## config.mk

```make
export PLATFORM = ihp-sg13g2
export DESIGN_NAME = csa_pipe
export DESIGN_NICKNAME = d
export VERILOG_FILES = /design/src/rtl/csa_pkg.sv /design/src/rtl/csa_seg.sv /design/src/rtl/csa_pipe.sv
export SDC_FILE = /design/constraint.sdc
export NUM_CORES = 1
export LEC_CHECK = 0
export BUFFER_PORTS_ARGS = -buffer_cell sg13g2_buf_2
export CAP_MARGIN = 20
export CELL_PAD_IN_SITES_DETAIL_PLACEMENT = 1
export CELL_PAD_IN_SITES_GLOBAL_PLACEMENT = 1
export CORE_ASPECT_RATIO = 1.2
export CORE_MARGIN = 20
export CORE_UTILIZATION = 52
export CTS_CLUSTER_SIZE = 7
export DETAILED_ROUTE_END_ITERATION = 10
export GPL_TIMING_DRIVEN = 0
export PLACE_DENSITY = 0.91
export SLEW_MARGIN = 10
export SYNTH_ARGS = -nofsm -noshare
export SYNTH_HDL_FRONTEND = slang
export SYNTH_SLANG_ARGS = --single-unit
export TNS_END_PERCENT = 50
```

## constraint.sdc

```tcl
create_clock -name clk -period 2.6 [get_ports clk]
set_input_delay 0.39 -clock clk [delete_from_list [all_inputs] [get_ports clk]]
set_output_delay 0.39 -clock clk [all_outputs]
set_load 0.1 [all_outputs]
```

## src/rtl/csa_pkg.sv

```systemverilog
// ----------------------------------------------------------------------------
// csa_pkg : shared types and helpers for the pipelined carry-select adder.
//   CSA_WIDTH / CSA_BLOCK : default operand width and segment width.
//   csa_seg_t             : dual-result of one segment (carry-in 0 and 1).
//   nblk()                : number of select segments for a given width.
// ----------------------------------------------------------------------------
package csa_pkg;

   localparam int CSA_WIDTH = 32;
   localparam int CSA_BLOCK = 8;

   // Both speculative results of one segment; the real carry-in picks one.
   typedef struct packed {
      logic [CSA_BLOCK-1:0] s0;
      logic [CSA_BLOCK-1:0] s1;
      logic                 c0;
      logic                 c1;
   } csa_seg_t;

   function automatic int nblk(input int width, input int block);
      return width / block;
   endfunction

endpackage

```

## src/rtl/csa_seg.sv

```systemverilog
// ----------------------------------------------------------------------------
// csa_seg : combinational CSA_BLOCK-bit dual ripple adder.
//   a_i, b_i : segment operand bits
//   seg_o    : {s0,c0} = a+b, {s1,c1} = a+b+1
// ----------------------------------------------------------------------------
module csa_seg
   import csa_pkg::*;
(
   input  logic [CSA_BLOCK-1:0] a_i,
   input  logic [CSA_BLOCK-1:0] b_i,
   output csa_seg_t             seg_o
);

   // Two independent ripple chains, one per assumed carry-in.
   always_comb begin
      logic k0;
      logic k1;
      logic p;
      logic g;
      seg_o = '0;
      k0    = 1'b0;
      k1    = 1'b1;
      for (int i = 0; i < CSA_BLOCK; i++) begin
         p = a_i[i] ^ b_i[i];
         g = a_i[i] & b_i[i];
         seg_o.s0[i] = p ^ k0;
         seg_o.s1[i] = p ^ k1;
         k0 = g | (p & k0);
         k1 = g | (p & k1);
      end
      seg_o.c0 = k0;
      seg_o.c1 = k1;
   end

endmodule

```

## src/rtl/csa_pipe.sv

```systemverilog
// ----------------------------------------------------------------------------
// csa_pipe : pipelined carry-select adder, {cout,sum} = a + b + cin.
//   Operands are cut into BLOCK-bit segments; each pipeline stage resolves BPS
//   segments and carries the not-yet-added upper operand bits forward (skew).
//   Elastic valid/ready on both sides, one result per cycle sustained.
//
//   clk, rst_n          : clock (rising), async active-low reset
//   in_valid/in_ready   : operand handshake; a, b, cin sampled on handshake
//   out_valid/out_ready : result handshake; sum, cout, ovf held while stalled
//   ovf                 : signed overflow, only when CSA_PIPE_OVF_EN is
//                         defined (tied 0 otherwise)
//
//   Latency is NSTG = WIDTH/BLOCK/BPS cycles. BLOCK must equal CSA_BLOCK since
//   the segment struct width is fixed in the package.
// ----------------------------------------------------------------------------
module csa_pipe
   import csa_pkg::*;
#(
   parameter int WIDTH = CSA_WIDTH,
   parameter int BLOCK = CSA_BLOCK,
   parameter int BPS   = 1
)(
   input  logic             clk,
   input  logic             rst_n,
   input  logic             in_valid,
   output logic             in_ready,
   input  logic [WIDTH-1:0] a,
   input  logic [WIDTH-1:0] b,
   input  logic             cin,
   output logic             out_valid,
   input  logic             out_ready,
   output logic [WIDTH-1:0] sum,
   output logic             cout,
   output logic             ovf
);

   localparam int NBLK = nblk(WIDTH, BLOCK);
   localparam int NSTG = NBLK / BPS;
   localparam int SW   = BPS * BLOCK;   // bits resolved per stage

   if (WIDTH % BLOCK != 0) begin : g_chk_width
      $error("csa_pipe: WIDTH %0d is not a multiple of BLOCK %0d", WIDTH, BLOCK);
   end
   if (NBLK % BPS != 0) begin : g_chk_bps
      $error("csa_pipe: NBLK %0d is not a multiple of BPS %0d", NBLK, BPS);
   end
   if (BLOCK != CSA_BLOCK) begin : g_chk_block
      $error("csa_pipe: BLOCK %0d must equal CSA_BLOCK %0d", BLOCK, CSA_BLOCK);
   end

   // ------------------------------------------------------------------
   // Valid/ready control
   // ------------------------------------------------------------------
   logic [NSTG-1:0] vld_q;
   logic [NSTG-1:0] vin;   // valid presented to each stage
   logic [NSTG-1:0] en;    // stage may load: empty, or its content moves on
   logic [NSTG-1:0] ld;    // stage captures a real beat

   if (NSTG > 1) begin : g_vin
      assign vin = {vld_q[NSTG-2:0], in_valid};
   end else begin : g_vin
      assign vin = in_valid;
   end

   // Ready propagates backwards from the output; a full pipe still accepts
   // when everything shifts in the same cycle.
   always_comb begin
      en = '0;
      en[NSTG-1] = !vld_q[NSTG-1] || out_ready;
      for (int j = NSTG - 2; j >= 0; j--) begin
         en[j] = !vld_q[j] || en[j+1];
      end
   end

   assign ld       = en & vin;
   assign in_ready = en[0];

   always_ff @(posedge clk or negedge rst_n) begin
      if (!rst_n) vld_q <= '0;
      else        vld_q <= (vld_q & ~en) | (vin & en);
   end

   // ------------------------------------------------------------------
   // Datapath stages
   // ------------------------------------------------------------------
   for (genvar j = 0; j < NSTG; j++) begin : g_stg
      localparam int LO = j * SW;    // first bit resolved in this stage
      localparam int HI = LO + SW;   // bits resolved once this stage is done

      logic [WIDTH-LO-1:0] a_in;     // operand bits not yet added
      logic [WIDTH-LO-1:0] b_in;
      logic                c_in;
      csa_seg_t            seg [BPS];
      logic [SW-1:0]       rs;
      logic                c_d;
      logic [HI-1:0]       sum_d;
      logic [HI-1:0]       sum_q;
      logic                c_q;

      if (j == 0) begin : g_src
         assign a_in  = a;
         assign b_in  = b;
         assign c_in  = cin;
         assign sum_d = rs;
      end else begin : g_src
         assign a_in  = g_stg[j-1].g_skew.a_q;
         assign b_in  = g_stg[j-1].g_skew.b_q;
         assign c_in  = g_stg[j-1].c_q;
         assign sum_d = {rs, g_stg[j-1].sum_q};
      end

      for (genvar k = 0; k < BPS; k++) begin : g_seg
         csa_seg u_seg (
            .a_i   (a_in[k*BLOCK +: BLOCK]),
            .b_i   (b_in[k*BLOCK +: BLOCK]),
            .seg_o (seg[k])
         );
      end

      // Select chain: the carry entering each segment picks its result.
      always_comb begin
         logic c;
         c  = c_in;
         rs = '0;
         for (int k = 0; k < BPS; k++) begin
            rs[k*BLOCK +: BLOCK] = c ? seg[k].s1 : seg[k].s0;
            c = c ? seg[k].c1 : seg[k].c0;
         end
         c_d = c;
      end

      always_ff @(posedge clk or negedge rst_n) begin
         if (!rst_n) begin
            sum_q <= '0;
            c_q   <= 1'b0;
         end else if (ld[j]) begin
            sum_q <= sum_d;
            c_q   <= c_d;
         end
      end

      // Upper operand bits still to be added downstream. The operand sign
      // bits ride along here naturally until the last stage consumes them.
      if (j < NSTG - 1) begin : g_skew
         logic [WIDTH-HI-1:0] a_q;
         logic [WIDTH-HI-1:0] b_q;
         always_ff @(posedge clk or negedge rst_n) begin
            if (!rst_n) begin
               a_q <= '0;
               b_q <= '0;
            end else if (ld[j]) begin
               a_q <= a_in[WIDTH-LO-1:SW];
               b_q <= b_in[WIDTH-LO-1:SW];
            end
         end
      end

`ifdef CSA_PIPE_OVF_EN
      if (j == NSTG - 1) begin : g_ovf
         logic ovf_d;
         logic ovf_q;
         assign ovf_d = (a_in[SW-1] == b_in[SW-1]) && (rs[SW-1] != a_in[SW-1]);
         always_ff @(posedge clk or negedge rst_n) begin
            if (!rst_n)      ovf_q <= 1'b0;
            else if (ld[j])  ovf_q <= ovf_d;
         end
      end
`endif
   end

   assign out_valid = vld_q[NSTG-1];
   assign sum       = g_stg[NSTG-1].sum_q;
   assign cout      = g_stg[NSTG-1].c_q;
`ifdef CSA_PIPE_OVF_EN
   assign ovf       = g_stg[NSTG-1].g_ovf.ovf_q;
`else
   assign ovf       = 1'b0;
`endif

endmodule

```

[Yosys cells after proc, flatten, opt, wreduce, memory -nomap -nowiden]
Index checks and enable logic that the tools add are counted.
Storage, ports and cells
  input bits: 69
  output and inout port bits: 36
  flip-flop bits (word level): 184
Cells by class
  multiplexer cells: 8
  bitwise gates (word level): 244
  reduce and logical (&&, ||, !) cells: 8
Operator list (count)
  bitwise AND 1 bit: 88
  bitwise XOR 1 bit: 88
  OR 1 bit: 60
  2-to-1 mux 8 bit: 4
  bitwise AND 4 bit: 2
  logical NOT 1 bit: 4
  logical OR 1 bit: 4
  2-to-1 mux 1 bit: 4
  inverter 1 bit: 4
  inverter 4 bit: 1
  OR 4 bit: 1

[Depth between registers and ports, before layout]
Gate-level depths: netlist of the first run.
  depth in word-level cells: 17
  gate-level depth with buffers: 7
  depth with buffers taken out: 6

[Cells and area by module]
Synthesis of the first run repeated with hierarchy kept, for this count alone.
Second synthesis, totals
  cells, all modules: 861
  area, all modules: 17198.4 sq um
Modules (own cells, without submodules)
  csa_pipe: seq. area each 9013.9 sq um, area an instance 13511.8 sq um, times used 1, cells an instance 501
  csa_seg: seq. area each 0.0 sq um, area an instance 921.6 sq um, times used 4, cells an instance 90

[Least setup slack after synthesis of the first run]
OpenSTA, ideal clock, no wires.
  kind: register to register
  start point: reg vld_q[3]
  end point: reg g_stg[0].g_skew.a_q[0]
  arrival: 2.229 ns
  setup slack: 0.254 ns
  setup time: 0.117 ns
  required time: 2.483 ns
  clock period less this slack: 2.346 ns
  cell stages (with the launch flop): 7
  path through: dfrbpq_1 > nor2b_1 > nand4_1 > and2_1 > buf_4 > buf_8 > mux2_1
On the way
  longest elaborated chain between the ends: 6
RTL lines
  start: declaration: line csa_pipe.sv:54  | logic [NSTG-1:0] vld_q;
  start signal: assignment: line csa_pipe.sv:80  | else vld_q <= (vld_q & ~en) | (vin & en);
  logical NOT 1 bit: line csa_pipe.sv:69  | en[NSTG-1] = !vld_q[NSTG-1] || out_ready;
  logical OR 1 bit: line csa_pipe.sv:69
  logical OR 1 bit (3 in series): line csa_pipe.sv:71  | en[j] = !vld_q[j] || en[j+1];
  named net in_ready: line csa_pipe.sv:26  | output logic in_ready,
  bitwise AND 4 bit: line csa_pipe.sv:75  | assign ld = en & vin;
  end signal: assignment: line csa_pipe.sv:152  | a_q <= a_in[WIDTH-LO-1:SW];
  end: declaration: line csa_pipe.sv:145  | logic [WIDTH-HI-1:0] a_q;
The timed path passes the listed nets, and every way through them passes these cells.
A chain may end at the register's enable or synchronous reset.

[Final worst setup path of the first run]
  start point: reg vld_q[3]
  end point: out in_ready
On the way
  longest elaborated chain between the ends: 5
RTL lines (line)
  logical NOT 1 bit: csa_pipe.sv:69
  logical OR 1 bit: csa_pipe.sv:69
  logical OR 1 bit (3 in series): csa_pipe.sv:71
  end: declaration: csa_pipe.sv:26
Every way passes these cells.

==> results of run 1 <==
## cell type report
type	count	area, µm²
plain buffers	41	413.7
clock buffers	49	1504
clock inverters	8	43.55
fillers	1634	10150
inverters	7	38.10
multi-input cells	467	5822
flip-flops and latches	184	9014
tie cells	1	7.258
repair buffers	156	1314
## kinds of logic (layout without fill, tap and decap cells)
family | after synthesis | in the layout | synth area share, %
AO/OA/AOI/OAI | 87 | 87 | 5.704
XOR/XNOR | 58 | 58 | 5.504
buffers and inverters | 48 | 261 | 2.954
flip-flops | 184 | 184 | 58.93
multiplexers | 142 | 142 | 16.84
other | 1 | 1 | 0.04745
AND/OR/NAND/NOR | 180 | 180 | 10.01
## sequential cells by signal (all words and copies together), names as in the netlist
register	flops
g_stg.g_skew.a_q	48
sum	32
cout	1
g_stg.c_q	3
g_stg.sum_q	48
vld_q	4
g_stg.g_skew.b_q	48
## path summary, 6_finish.rpt
kind | end | slack (ns)
hold reg to reg | sum[27]$_DFFE_PN0P_ | 0.28
max in group asynchronous | g_stg[1].sum_q[4]$_DFFE_PN0P_ | 1.17
setup / recovery | in_ready | 0.87
hold / removal | g_stg[0].g_skew.b_q[2]$_DFFE_PN0P_ | 0.19
min in group asynchronous | sum[14]$_DFFE_PN0P_ | 0.56
setup reg to reg | g_stg[1].g_skew.a_q[11]$_DFFE_PN0P_ | 0.89
## critical path, stage by stage, from the launching register on
cell	delay [ns]
dfrbpq_1	0.21
nor2b_1	0.20
nand4_1	0.29
buf_2	0.28
## placed cells by master (no fill, tap or decap), types with 22 or more instances in the layout
master	synthesis	layout
buf_2	15	115
mux2_1	142	142
nor2_1	45	45
buf_1	20	76
o21ai_1	42	42
a21oi_1	22	22
xnor2_1	39	39
nand2_1	49	49
dfrbpq_1	184	184
buf_8	5	38
## per-stage QoR
stage | setup TNS (ns) | setup WS [ns] | total power (W)
detailed placement | 0 | 0.7434 | 0.008274
global placement | -19.04 | -0.1770 | 0.008074
finish | 0 | 0.8676 | 0.01105
CTS | 0 | 0.8572 | 0.01107
floorplan | 0 | 0.2539 | 0.007513
global route | 0 | 0.7659 | 0.01146
## per-layer routing
metal   GRT usage, %  routed length (µm)  share of wire [%]  vias up
Metal4        0.1195                1121                3.5        2
Metal5             0                   7              0.022        -
Metal2         27.95               19060                 59     2934
Metal3         12.91               12210                 38      135
Metal1             -                   -                  -     3002
## power breakdown
part / internal, W / switching [W] / total (W)
clock network: 0.00183 / 0.000903 / 0.00274
registers: 0.00505 / 0.000430 / 0.00549
logic: 0.00104 / 0.00178 / 0.00283
==> metrics.cfg, run 1 <==
[worst_hold_path]
hold_class = primary input to flop
hp-start = b[10]
hold_depth = 3

[worst_setup_path]
crit_start = vld_q[3]$_DFF_PN0_
cp_max_fo = 4
end_kind = output port
required_ns = 2.21
reg2reg_depth = 8
crit_arrival_ns = 1.34
r2r-start = vld_q[3]$_DFF_PN0_
worstSetupStartpointType = flop
critical_path_class = flop to output port

[cts]
cts_tree = built
cts_buffer_depth = 3
clkTransAtPathRegs_ns = 0.03
cts_max_level = 5
numCtsBuffers = 49
cts_hold_buf = 0
clockRootBuffer = buf_8
clk_latency_ns = 0.37
cts_sinks = 184
post-cts-setup-buffer-count = 0
cts_resized = 0

[yosys]
synth.top_cells.by_area = dfrbpq_1 (59%), mux2_1 (17%), xnor2_1 (3.7%), o21ai_1 (2.5%), nand2_1 (2.3%)
syn_inst = 700
post_synth_num_cell_types = 30
synth_warnings = 1
yosysMostFrequentCell = dfrbpq_1
syn_nets = 769
synthFlopType = dfrbpq_1
avgSynthCellArea_um2 = 21.85
netlist.top_cell.by_area = dfrbpq_1
netlist_area_um2 = 15300
ys_seq_area_share_pct = 58.93
synth.top_cell.area_share_pct = 58.93
synthTopCellsByCount = dfrbpq_1 (184), mux2_1 (142), nand2_1 (49)
synth-seq-cells = 184

[power]
leakage_nw = 681.4
ir_drop_v = 0.003985
p_per_area_nw_per_um2 = 608.6

[floorplanning]
rows = 48
initial_core_util_pct = 54.04
die_w_um = 196.6
num_tap_cells = 0
fp.dieH_um = 227.9
dieArea_um2 = 44790
io_pins = 105
core_um2 = 28300

[finish]
drive_above_1_share_pct = 18.95
area_growth_pct = 18.71
fin_nets = 976
final_cells = 913
insertedDiodeCount = 0
final_area_um2 = 18160
fin_util_pct = 64.15

[timing]
skew_ns = 0.009319
worstMarginPinSlew_ns = 0.4051
relSlewSlack_pct = 83.84
whs_ns = 0.1942
rsz0062_at_grt = no
slew_violations = 0
max_freq_ghz = 0.5772
finalCritPeriodShare_pct = 66.63
period_needed_ns = 1.732
finalHoldViolations = 0
setup_viol = 0
drv_fanout = 1

[placed_design]
gp_congestion = 0.5201
portBuffers = 100
numPlacedInstances = 856
dpl_cell_area_um2 = 16610
hpwl_um = 23620

[grt]
grt_pass1_wl_um = 49530
antenna_found_initial = 0
grt.total_usage_pct = 9.782
grt_max_degree = 17
overflow = 0
grt_pass1_vias = 6445

[detailed_routing]
finalWirelength_um = 32400
dr.pass1.iters = 4
drt_iter0_drc = 362
drcViolationCount = 0
vias_per_cell = 6.652
detail-route-antenna-nets = 0
vias = 6073
wire_per_inst_um = 35.49

[status]
status = finished, violations left
violations = fanout limit

[run]
maxCapViolCount = 0

Power figures use the tool's default switching activity.
==> run 2, diff against run 1 <==
Settings changed: ABC_AREA set to 1, CORE_UTILIZATION 52 to 47, PLACE_DENSITY 0.91 to 0.85.
Clock period 2.6 ns to 1.77 ns, I/O delays scaled along.
==> run 2 against run 1 <==
The run still ends with fanout limit unresolved. Via count shrank 5.2%. Area after synthesis shrank 4.1%. Sequential share of layout area grew 1.5 points. Flip-flop and latch count is the same. Highest routed layer is now Metal4. Register-to-register slack lost 0.73 ns. Critical path type is now flop to flop. Wire length shrank 11%. Die area grew 4.9%. Count of clock-buffer cells in the layout grew 1.
==> metrics.cfg, run 2 <==
[detailed_routing]
detail-route-antenna-nets = 0  ; unchanged
wire_per_inst_um = 29.18  ; was 35.49 µm
wl_metal3_um = 12160  ; was 12210 µm
finalWirelength_um = 28710  ; was 32400 µm
drcViolationCount = 0  ; unchanged
vias_per_cell = 5.851  ; was 6.652
wl_metal2_um = 15950  ; was 19060 µm
vias = 5757  ; was 6073
drt_iter0_drc = 209  ; was 362
dr.pass1.iters = 4  ; unchanged
metal4_length_um = 597  ; was 1121 µm

[power]
p_per_area_nw_per_um2 = 865.1  ; was 608.6 nW/µm²
swShare_pct = 27.51  ; was 28.22%
ir_drop_v = 0.01331  ; was 0.003985 V
share_comb_of_total_power_pct = 23.4  ; was 25.6%
p_sw_w = 0.004194  ; was 0.003118 W
seq_power_share_pct = 50.5  ; was 49.6%
leakage_nw = 829.9  ; was 681.4 nW
p_int_w = 0.01105  ; was 0.007931 W
p_clk_share_pct = 26.1  ; was 24.8%

[cts]
clkTransAtPathRegs_ns = 0.03  ; about the same
numCtsBuffers = 49  ; unchanged
clk_latency_ns = 0.37  ; about the same
cts_hold_buf = 0  ; unchanged
post-cts-setup-buffer-count = 0  ; unchanged
clockRootBuffer = buf_8  ; unchanged
cts_tree = built  ; unchanged
cts_sinks = 184  ; unchanged
cts_buffer_depth = 3  ; unchanged
cts_max_level = 5  ; unchanged

[worst_hold_path]
hp-start = a[30]  ; was b[10]
hold_class = primary input to flop  ; unchanged
hold_end = g_stg[0].g_skew.a_q[22]$_DFFE_PN0P_  ; was g_stg[0].g_skew.b_q[2]$_DFFE_PN0P_
hold_depth = 3  ; unchanged

[grt]
antenna_found_initial = 0  ; unchanged
grt.total_usage_pct = 8.277  ; was 9.782%
grt_max_degree = 17  ; unchanged
grt_pass1_vias = 6209  ; was 6445
overflow = 0  ; unchanged
grt_pass1_wl_um = 44310  ; was 49530 µm

[yosys]
synth.top_cell.area_share_pct = 61.46  ; was 58.93%
synth_warnings = 1  ; unchanged
post_synth_num_cell_types = 21  ; was 30
syn_inst = 761  ; was 700
netlist_area_um2 = 14670  ; was 15300 µm²
synth-seq-cells = 184  ; unchanged
ys_seq_area_share_pct = 61.46  ; was 58.93%
synthFlopType = dfrbpq_1  ; unchanged
syn_nets = 830  ; was 769
avgSynthCellArea_um2 = 19.27  ; was 21.85 µm²
synthTopCellsByCount = dfrbpq_1 (184), nand2_1 (92), a21oi_1 (75)  ; was dfrbpq_1 (184), mux2_1 (142), nand2_1 (49)
netlist.top_cell.by_area = dfrbpq_1  ; unchanged
yosysMostFrequentCell = dfrbpq_1  ; unchanged
synth.top_cells.by_area = dfrbpq_1 (61%), mux2_1 (6.2%), a21oi_1 (4.6%), nand2_1 (4.6%), nand2_2 (4.2%)  ; was dfrbpq_1 (59%), mux2_1 (17%), xnor2_1 (3.7%), o21ai_1 (2.5%), nand2_1 (2.3%)

[timing]
skew_ns = 0.004460  ; was 0.009319 ns
relSlewSlack_pct = 90.30  ; was 83.84%
period_needed_ns = 1.613
finalCritPeriodShare_pct = 91.13
max_freq_ghz = 0.6200
setup_viol = 0  ; unchanged
worstMarginPinSlew_ns = 0.2433  ; was 0.4051 ns
finalHoldViolations = 0  ; unchanged
drv_fanout = 1  ; unchanged
rsz0062_at_grt = no  ; unchanged
whs_ns = 0.07901  ; was 0.1942 ns
slew_violations = 0  ; unchanged

[status]
status = finished, violations left  ; unchanged
violations = fanout limit  ; unchanged

[worst_setup_path]
required_ns = 2.00  ; was 2.21 ns
cp_max_fo = 8  ; was 4
end_kind = flop  ; was output port
crit_start = vld_q[2]$_DFF_PN0_  ; was vld_q[3]$_DFF_PN0_
critical_path_class = flop to flop  ; was flop to output port
r2r_end = g_stg[1].g_skew.b_q[13]$_DFFE_PN0P_  ; was g_stg[1].g_skew.a_q[11]$_DFFE_PN0P_
reg2reg_depth = 9  ; was 8
r2r_slack_ns = 0.16  ; was 0.89 ns
crit_arrival_ns = 1.84  ; was 1.34 ns
worstSetupStartpointType = flop  ; unchanged
r2r-start = vld_q[2]$_DFF_PN0_  ; was vld_q[3]$_DFF_PN0_

[finish]
top_regs = g_stg.g_skew.a_q x48, g_stg.g_skew.b_q x48, g_stg.sum_q x48  ; unchanged
final_cells = 984  ; was 913
layout_commonest_cell = dfrbpq_1  ; unchanged
final_cell_mix = dfrbpq_1 (183), buf_2 (113), nand2_1 (92)  ; was dfrbpq_1 (184), mux2_1 (142), buf_2 (115)
fin_nets = 1046  ; was 976
insertedDiodeCount = 0  ; unchanged
area_growth_pct = 20.14  ; was 18.71%
drive_above_1_share_pct = 24.09  ; was 18.95%

[floorplanning]
initial_core_util_pct = 48.26  ; was 54.04%
core_um2 = 30390  ; was 28300 µm²
num_tap_cells = 0  ; unchanged
fp.dieH_um = 233.5  ; was 227.9 µm
die_w_um = 201.3  ; was 196.6 µm
io_pins = 105  ; unchanged
rows = 50  ; was 48
dieArea_um2 = 47000  ; was 44790 µm²

[placed_design]
gp_congestion = 0.5220  ; was 0.5201
hpwl_um = 21700  ; was 23620 µm
numPlacedInstances = 926  ; was 856
portBuffers = 103  ; was 100

[run]
maxCapViolCount = 0  ; unchanged

-- run 2: per-layer routing --
layer	track usage, %	vias up	share of wire, %
Metal5	0	-	0
Metal4	0.1854	0	2.1
Metal3	12.66	80	42
Metal2	21.07	2630	56
Metal1	-	3047	-
-- run 2: cells by family (layout without fill, tap and decap cells) --
logic type      count (synthesis)  in the layout  synth area share, %
compound gates                132            132                8.201
xor+xnor                       56             56                5.542
buf+inv                        95            318                4.824
flops                         184            184                61.46
mux                            50             50                6.185
other cells                     1              1              0.04948
simple gates                  243            243                13.74
-- run 2: power by group through the flow --
stage	clock [W]	sequential (W)	combinational [W]
floorplan	0	0.00873	0.00158
global placement	0	0.00772	0.00338
detailed placement	0	0.00774	0.00354
CTS	0.00399	0.00772	0.00361
global route	0.00417	0.00781	0.00387
finish	0.00398	0.00770	0.00357
-- run 2: worst max-delay path by stage --
| stage | to |
|---|---|
| finish | g_stg[1].g_skew.b_q[13]$_DFFE_PN0P_ |
| global route | g_stg[1].g_skew.b_q[13]$_DFFE_PN0P_ |
| CTS | g_stg[0].g_skew.b_q[15]$_DFFE_PN0P_ |
| detailed placement | g_stg[0].g_skew.b_q[13]$_DFFE_PN0P_ |
| global placement | g_stg[0].g_skew.a_q[20]$_DFFE_PN0P_ |
| floorplan | g_stg[0].g_skew.a_q[7]$_DFFE_PN0P_ |
-- run 2: final cells by class --
type	count	area, µm²
clock buffer	50	1511
fill	1887	12770
inverter	61	339.3
multi-input combinational	481	4944
timing repair buffer	165	1392
buffer	34	368.3
clock inverter	8	43.55
tie	1	7.258
sequential	184	9016
-- run 2: critical path, cell delays in order, from the launching register on --
cell,delay (ns)
dfrbpq_1,0.19
nand3_1,0.15
nand2b_1,0.16
nand2_1,0.05
buf_2,0.12
buf_2,0.11
buf_1,0.20
buf_2,0.15
buf_1,0.21
o21ai_1,0.12
-- run 2: timing repair --
item | CTS | global route
resized for setup | 1 | 4
endpoints found under the setup margin | 22 | 21
endpoints found under the hold margin | 0 | 0
-- run 2: metrics by stage --
step / area [µm²] / TNS, ns / total power (W) / worst slack (ns) / util [%]
after floorplan: 14670 / 0 / 0.01031 / 0.04141 / -
after global placement: 15600 / -147.30 / 0.01110 / -0.8533 / 51.34
after detailed placement: 16050 / -4.421 / 0.01128 / -0.2067 / 52.82
after CTS: 17610 / 0 / 0.01532 / 0.05113 / 57.95
after global routing: 17620 / 0 / 0.01585 / 0.02082 / 57.98
final: 17620 / 0 / 0.01524 / 0.1570 / 57.98
